`config.mk`:
```
export PLATFORM = asap7
export DESIGN_NAME = des_key_scheduler
export DESIGN_NICKNAME = d
export VERILOG_FILES = /design/src/rtl/des_key_scheduler_pkg.sv /design/src/rtl/des_key_scheduler_subkey_gen.sv /design/src/rtl/des_key_scheduler.sv
export SDC_FILE = /design/constraint.sdc
export NUM_CORES = 2
export LEC_CHECK = 0
export ABC_AREA = 1
export BUFFER_PORTS_ARGS = -buffer_cell BUFx2_ASAP7_75t_R
export CAP_MARGIN = 10
export CORE_MARGIN = 0.5
export CORE_UTILIZATION = 45
export CORNER = WC
export DETAILED_ROUTE_END_ITERATION = 12
export PLACE_DENSITY = 0.68
export SLEW_MARGIN = 20
export SYNTH_ARGS = -nofsm -noshare
export SYNTH_HDL_FRONTEND = slang
export SYNTH_SLANG_ARGS = --single-unit
```
`constraint.sdc`:
```
# times in ps, capacitances in fF
create_clock -name clk -period 660 [get_ports clk]
set_input_delay 66 -clock clk [delete_from_list [all_inputs] [get_ports clk]]
set_output_delay 66 -clock clk [all_outputs]
set_load 0.5 [all_outputs]
```
`src/rtl/des_key_scheduler_pkg.sv`:
```
// Shared DES key-schedule constants, permutation tables, shift schedule and FSM encoding.
// Tables use DES numbering: entry value b refers to DES bit b (bit 1 = MSB).
package des_key_scheduler_pkg;

   localparam int SUBKEY_W  = 48;
   localparam int ROUNDS    = 16;
   localparam int BANK_KEYS = 8;
   localparam int BANK_W    = SUBKEY_W * BANK_KEYS;
   localparam int HALF_W    = 28;

   typedef enum logic [1:0] {
      ST_IDLE = 2'd0,
      ST_GEN  = 2'd1,
      ST_DONE = 2'd2
   } des_state_e;

   localparam int PC1_TBL [56] = '{
      57, 49, 41, 33, 25, 17,  9,  1, 58, 50, 42, 34, 26, 18,
      10,  2, 59, 51, 43, 35, 27, 19, 11,  3, 60, 52, 44, 36,
      63, 55, 47, 39, 31, 23, 15,  7, 62, 54, 46, 38, 30, 22,
      14,  6, 61, 53, 45, 37, 29, 21, 13,  5, 28, 20, 12,  4
   };

   localparam int PC2_TBL [48] = '{
      14, 17, 11, 24,  1,  5,  3, 28, 15,  6, 21, 10,
      23, 19, 12,  4, 26,  8, 16,  7, 27, 20, 13,  2,
      41, 52, 31, 37, 47, 55, 30, 40, 51, 45, 33, 48,
      44, 49, 39, 56, 34, 53, 46, 42, 50, 36, 29, 32
   };

   localparam logic [1:0] SHIFT_TBL [16] = '{
      2'd1, 2'd1, 2'd2, 2'd2, 2'd2, 2'd2, 2'd2, 2'd2,
      2'd1, 2'd2, 2'd2, 2'd2, 2'd2, 2'd2, 2'd2, 2'd1
   };

   // Result is {C, D}; bit 55 is PC-1 output bit 1.
   function automatic logic [2*HALF_W-1:0] pc1_perm(input logic [63:0] key);
      logic [2*HALF_W-1:0] r;
      r = '0;
      for (int j = 0; j < 2*HALF_W; j++) begin
         r[2*HALF_W-1-j] = key[64-PC1_TBL[j]];
      end
      return r;
   endfunction

endpackage

```
`src/rtl/des_key_scheduler_subkey_gen.sv`:
```
// One key-schedule step: rotate C and D left by shift_i (1 or 2), then PC-2 of the rotated pair.
module des_subkey_gen
   import des_key_scheduler_pkg::*;
(
   input  logic [HALF_W-1:0]   c_i,
   input  logic [HALF_W-1:0]   d_i,
   input  logic [1:0]          shift_i,
   output logic [HALF_W-1:0]   c_o,
   output logic [HALF_W-1:0]   d_o,
   output logic [SUBKEY_W-1:0] subkey_o
);

   logic [2*HALF_W-1:0] cd;

   always_comb begin
      if (shift_i == 2'd2) begin
         c_o = {c_i[HALF_W-3:0], c_i[HALF_W-1:HALF_W-2]};
         d_o = {d_i[HALF_W-3:0], d_i[HALF_W-1:HALF_W-2]};
      end else begin
         c_o = {c_i[HALF_W-2:0], c_i[HALF_W-1]};
         d_o = {d_i[HALF_W-2:0], d_i[HALF_W-1]};
      end
      cd = {c_o, d_o};
      subkey_o = '0;
      for (int j = 0; j < SUBKEY_W; j++) begin
         subkey_o[SUBKEY_W-1-j] = cd[2*HALF_W-PC2_TBL[j]];
      end
   end

endmodule

```
`src/rtl/des_key_scheduler.sv`:
```
// Iterative DES key scheduler: one subkey per cycle into two 8-slot banks, encrypt or decrypt order.
// Optional build macro DES_KEY_PARITY_CHK_EN adds the registered parity_err output.
module des_key_scheduler
   import des_key_scheduler_pkg::*;
(
   input  logic              clk,
   input  logic              rst,
   input  logic              key_load,
   input  logic [63:0]       key_in,
   input  logic              decrypt,
   output logic              busy,
   output logic              keys_ready,
   output logic [BANK_W-1:0] round_keys_lo,
   output logic [BANK_W-1:0] round_keys_hi,
   output des_state_e        fsm_state
`ifdef DES_KEY_PARITY_CHK_EN
   ,
   output logic              parity_err
`endif
);

   // Handshake: key_load is a one-cycle request accepted in any state; keys_ready
   // qualifies both banks, which are only stable while it is high.

   des_state_e              state_q, state_d;
   logic [3:0]              cnt_q, cnt_d;
   logic [HALF_W-1:0]       creg_q, creg_d, dreg_q, dreg_d;
   logic                    dec_q, dec_d;
   logic [2*BANK_W-1:0]     bank_q, bank_d;

   logic [2*HALF_W-1:0]     cd_load;
   logic [HALF_W-1:0]       c_nxt, d_nxt;
   logic [SUBKEY_W-1:0]     subkey;
   logic [3:0]              slot_idx;
   logic [9:0]              slot_base;

   assign cd_load   = pc1_perm(key_in);
   assign slot_idx  = dec_q ? (4'd15 - cnt_q) : cnt_q;
   assign slot_base = 10'(2*BANK_W - 1 - SUBKEY_W * int'(slot_idx));

   des_subkey_gen u_subkey_gen (
      .c_i      (creg_q),
      .d_i      (dreg_q),
      .shift_i  (SHIFT_TBL[cnt_q]),
      .c_o      (c_nxt),
      .d_o      (d_nxt),
      .subkey_o (subkey)
   );

   always_comb begin
      state_d = state_q;
      cnt_d   = cnt_q;
      creg_d  = creg_q;
      dreg_d  = dreg_q;
      dec_d   = dec_q;
      bank_d  = bank_q;
      case (state_q)
         ST_GEN: begin
            creg_d = c_nxt;
            dreg_d = d_nxt;
            bank_d[slot_base -: SUBKEY_W] = subkey;
            cnt_d  = cnt_q + 4'd1;
            if (cnt_q == 4'(ROUNDS - 1)) begin
               state_d = ST_DONE;
            end
         end
         default: ;
      endcase
      // A new key always restarts generation, aborting any schedule in progress.
      if (key_load) begin
         state_d = ST_GEN;
         cnt_d   = '0;
         dec_d   = decrypt;
         creg_d  = cd_load[2*HALF_W-1:HALF_W];
         dreg_d  = cd_load[HALF_W-1:0];
      end
   end

   always_ff @(posedge clk) begin
      if (rst) begin
         state_q <= ST_IDLE;
         cnt_q   <= '0;
         creg_q  <= '0;
         dreg_q  <= '0;
         dec_q   <= 1'b0;
         bank_q  <= '0;
      end else begin
         state_q <= state_d;
         cnt_q   <= cnt_d;
         creg_q  <= creg_d;
         dreg_q  <= dreg_d;
         dec_q   <= dec_d;
         bank_q  <= bank_d;
      end
   end

   assign busy          = (state_q == ST_GEN);
   assign keys_ready    = (state_q == ST_DONE);
   assign round_keys_lo = bank_q[2*BANK_W-1 -: BANK_W];
   assign round_keys_hi = bank_q[BANK_W-1:0];
   assign fsm_state     = state_q;

`ifdef DES_KEY_PARITY_CHK_EN
   logic parity_q;
   logic key_bad;

   always_comb begin
      key_bad = 1'b0;
      for (int b = 0; b < 8; b++) begin
         key_bad |= ~^key_in[8*b +: 8];
      end
   end

   always_ff @(posedge clk) begin
      if (rst) begin
         parity_q <= 1'b0;
      end else if (key_load) begin
         parity_q <= key_bad;
      end
   end

   assign parity_err = parity_q;
`endif

`ifndef SYNTHESIS
   // Sixteen rotations total 28 positions, so C and D return to their PC-1 values.
   logic [HALF_W-1:0] c_load_q, d_load_q;

   always_ff @(posedge clk) begin
      if (rst) begin
         c_load_q <= '0;
         d_load_q <= '0;
      end else if (key_load) begin
         c_load_q <= cd_load[2*HALF_W-1:HALF_W];
         d_load_q <= cd_load[HALF_W-1:0];
      end
   end

   a_rotation_closes: assert property (@(posedge clk) disable iff (rst)
      (state_q == ST_DONE) |-> (creg_q == c_load_q && dreg_q == d_load_q));
`endif

endmodule

```
==> reports/metrics.cfg <==
[detailed_routing]
drt_pre_antenna_iters = 4
postRouteAntennaNets = 0
initialDrtViolationCount = 760
routed_wl_mm = 19.3
drc = 0
via_per_inst = 7.37
num_vias = 47409
route.detailed.wl_per_inst_microns = 3.00

[clocking]
cts_buffers = 47
cts_buffer_depth = 3
clk_latency_ps = 152
cts_sinks = 831
htreeDepth = 2
clkSlewWorstSetupHoldPaths_ps = 26
cts_root_buf = BUFx8
cts_tree = built

[timing]
hold_violations = 0
tightest_slew_ps = 224
fmax_mhz = 1520
setup_violations = 0
rsz0062_at_grt = true
final.setup_skew_ps = 15.8
hold-worst-slack_ps = 11.5
tns_ps = 0
relSlewSlack_pct = 29.9
final.period_utilization_pct = 99.5
drv_slew = 0
fin_crit_ps = 656

[power]
swShare_pct = 26.9
leakage_nw = 10600
clockPowerShare_pct = 37.3
p_int_mw = 1.81
power_density_nw_per_um2 = 3470
irDropWorstVdd_uv = 2080
p_comb_share_pct = 13.6
seqPwrFrac_pct = 49.1
p_switching_uw = 669

[global_routing]
grt_pass1_vias = 40633
grt-ovfl-total = 0
grt_usage_pct = 15.6
grt_pass1_wl_mm = 26.7
grt_max_degree = 75

[place]
dp_hpwl_mm = 15.1
place.gp.congestion = 0.636
portBuffers = 831

[critical_path]
critPathMaxFanout = 24
critPathKind = register to register
required_ps = 781
cp-start-kind = register
r2r_cells = 9
endpoint_kind = register
startpoint = cnt_q[0]
worst_r2r_endpoint = bank_q[167]
crit_end = bank_q[167]
regToRegStartpoint = cnt_q[0]
rrSetupSlack_ps = 4
cp_data_arrival_time_ps = 777

[logic_synthesis]
ys_ff_latch = 831
ys_seq_area_share_pct = 39.5
yosys.area.top_type = DFFHQNx1
yosys.area.top_type_share_pct = 39.5
synth_comb_area_leader = compound AO/OA/AOI/OAI gates
synthArstFlopShare_pct = 0
synth_flop_cell = DFFHQNx1
synth_cell_types = 26
yosysWarnings = 1
syn_area_sq_um = 613
synth.area.top_cells = DFFHQNx1 40%, NOR2x1 15%, OAI21x1 14%, AOI21x1 8.4%, INVx1 6.4%
synth_nets = 5184
synth_compound_area_share_pct = 27.4
synth.cells.most_frequent = 1063 x NOR2x1, 901 x INVx1, 831 x DFFHQNx1
synthXorXnorAreaFrac_pct = 0.236
syn_inst = 5116
synth_fa_ha_area_share_pct = 0
avgSynthCellArea_sq_um = 0.120
synth_simple_gate_area_share_pct = 22.1
yosysMostFrequentCell = NOR2x1

[cells_and_area]
drive_above_1_share_pct = 25.7
num_antenna_cells = 0
n_fill_cell = 7279
finish.net_count = 6118
area_delta_synth_final_pct = 17.1

[floorplanning]
die_w_microns = 37.9
core_sq_um = 1350
initial_utilization_pct = 45.3
die_height_microns = 37.9
num_rows = 136
io_pins = 840
die-area_sq_um = 1440

[run]
maxCapViolCount = 0

[status]
status = finished, final reports clean

[min_path]
min_path_type = input pin to register

==> worst min path at each step <==
stage,to,start,depth (start not counted),slack [ps]
4_1_cts,dreg_q[9],key_in[19],4,0.7
3_5_place_dp,bank_q[501],bank_q[501],1,78
2_1_floorplan,bank_q[502],bank_q[502],1,76
5_1_grt,dreg_q[9],key_in[19],4,0.3
6_report,dreg_q[9],key_in[19],4,12
3_3_place_gp,bank_q[493],bank_q[493],1,78
==> per-stage QoR <==
stage / util, % / cell area [sq um] / setup WS (ps) / power [mW] / instances
global placement: 50.7 / 686 / -3.37 / 1.59 / 6225
CTS: 52.9 / 715 / -4.17 / 2.48 / 6412
detailed placement: 50.8 / 686 / -13.2 / 1.59 / 6227
global route: 53.0 / 717 / -3.47 / 2.53 / 6429
floorplan: - / 613 / 40.2 / 1.49 / 5116
finish: 53.0 / 717 / 3.56 / 2.49 / 6429
==> flip-flops by register name, summed over array words and instances, names as in the netlist <==
register	flops
cnt_q	4
dec_q	1
fsm_state	2
bank_q	768
creg_q	28
dreg_q	28
==> power by group through the flow <==
| stage | clock network (mW) | logic [mW] | registers (mW) |
|---|---|---|---|
| after global placement | 0 | 0.326 | 1.26 |
| after global routing | 0.962 | 0.352 | 1.22 |
| final | 0.927 | 0.339 | 1.22 |
| after detailed placement | 0 | 0.328 | 1.26 |
| after floorplan | 0 | 0.232 | 1.26 |
| after CTS | 0.927 | 0.336 | 1.22 |
==> cell usage in the layout (no fill, tap or decap), types with 2 or more instances in the layout <==
cell / instances
NOR2x2: 4
XOR2x2: 6
AO22x1: 52
INVx3: 9
BUFx2: 1056
NOR3x1: 4
NAND2x1: 275
DFFHQNx1: 831
NOR2x1: 1060
INVx2: 7
BUFx6f: 79
INVx1: 894
BUFx10: 13
CKINVDCx6p67: 2
AO21x1: 191
BUFx4f: 9
NAND3x1: 4
INVx4: 3
BUFx24: 3
AOI221x1: 4
AOI21x1: 443
BUFx8: 9
BUFx5: 28
OA21x2: 50
OAI21x1: 742
BUFx3: 64
AND2x2: 167
BUFx16f: 43
AND3x1: 20
XNOR2x2: 3
NAND2x2: 6
==> final cells by class <==
type                    instances  area, sq um  area share, %
clock buffers                  75         19.5           2.72
multi-input cells            3034          305           42.6
repair buffers               1229         98.3           13.7
flip-flops and latches        831          242           33.8
clock inverters                12         2.08          0.291
well taps                     341         9.94           1.39
inverters                     907         40.0           5.57
==> kinds of logic (layout without fill, tap and decap cells) <==
kind of cell              after synthesis  after routing
and+or+nand+nor                      1542           1542
AOI/OAI and AO/OA                    1483           1483
buffers and inverters                1251           2223
DFF                                   831            831
xor gates and xnor gates                9              9
==> what timing repair did <==
item                                    CTS  global route
endpoints found under the setup margin  159           482
pin swaps                                 0             6
hold buffers                             95             3
gates resized for setup                   2            21
setup buffers                             3            14
endpoints found under the hold margin   100             3
==> metal layers <==
layer | vias to the layer above | GRT usage [%] | wire length (microns)
M1 | 17576 | - | -
M2 | 25800 | 35.8 | 6870
M3 | 3379 | 32.2 | 9340
M4 | 650 | 4.89 | 2370
M5 | 2 | 3.18 | 708
M6 | 2 | 0 | 0
M7 | - | 0 | 2
==> critical path, cell delays in order, from the launching register on <==
cell	delay (ps)
DFFHQNx1	109
NOR2x1	55
NOR2x1	65
BUFx6f	68
OAI21x1	49
AOI21x1	36
NOR2x1	50
OAI21x1	93
NOR2x1	51
NOR2x1	24
Power figures use the tool's default switching activity.
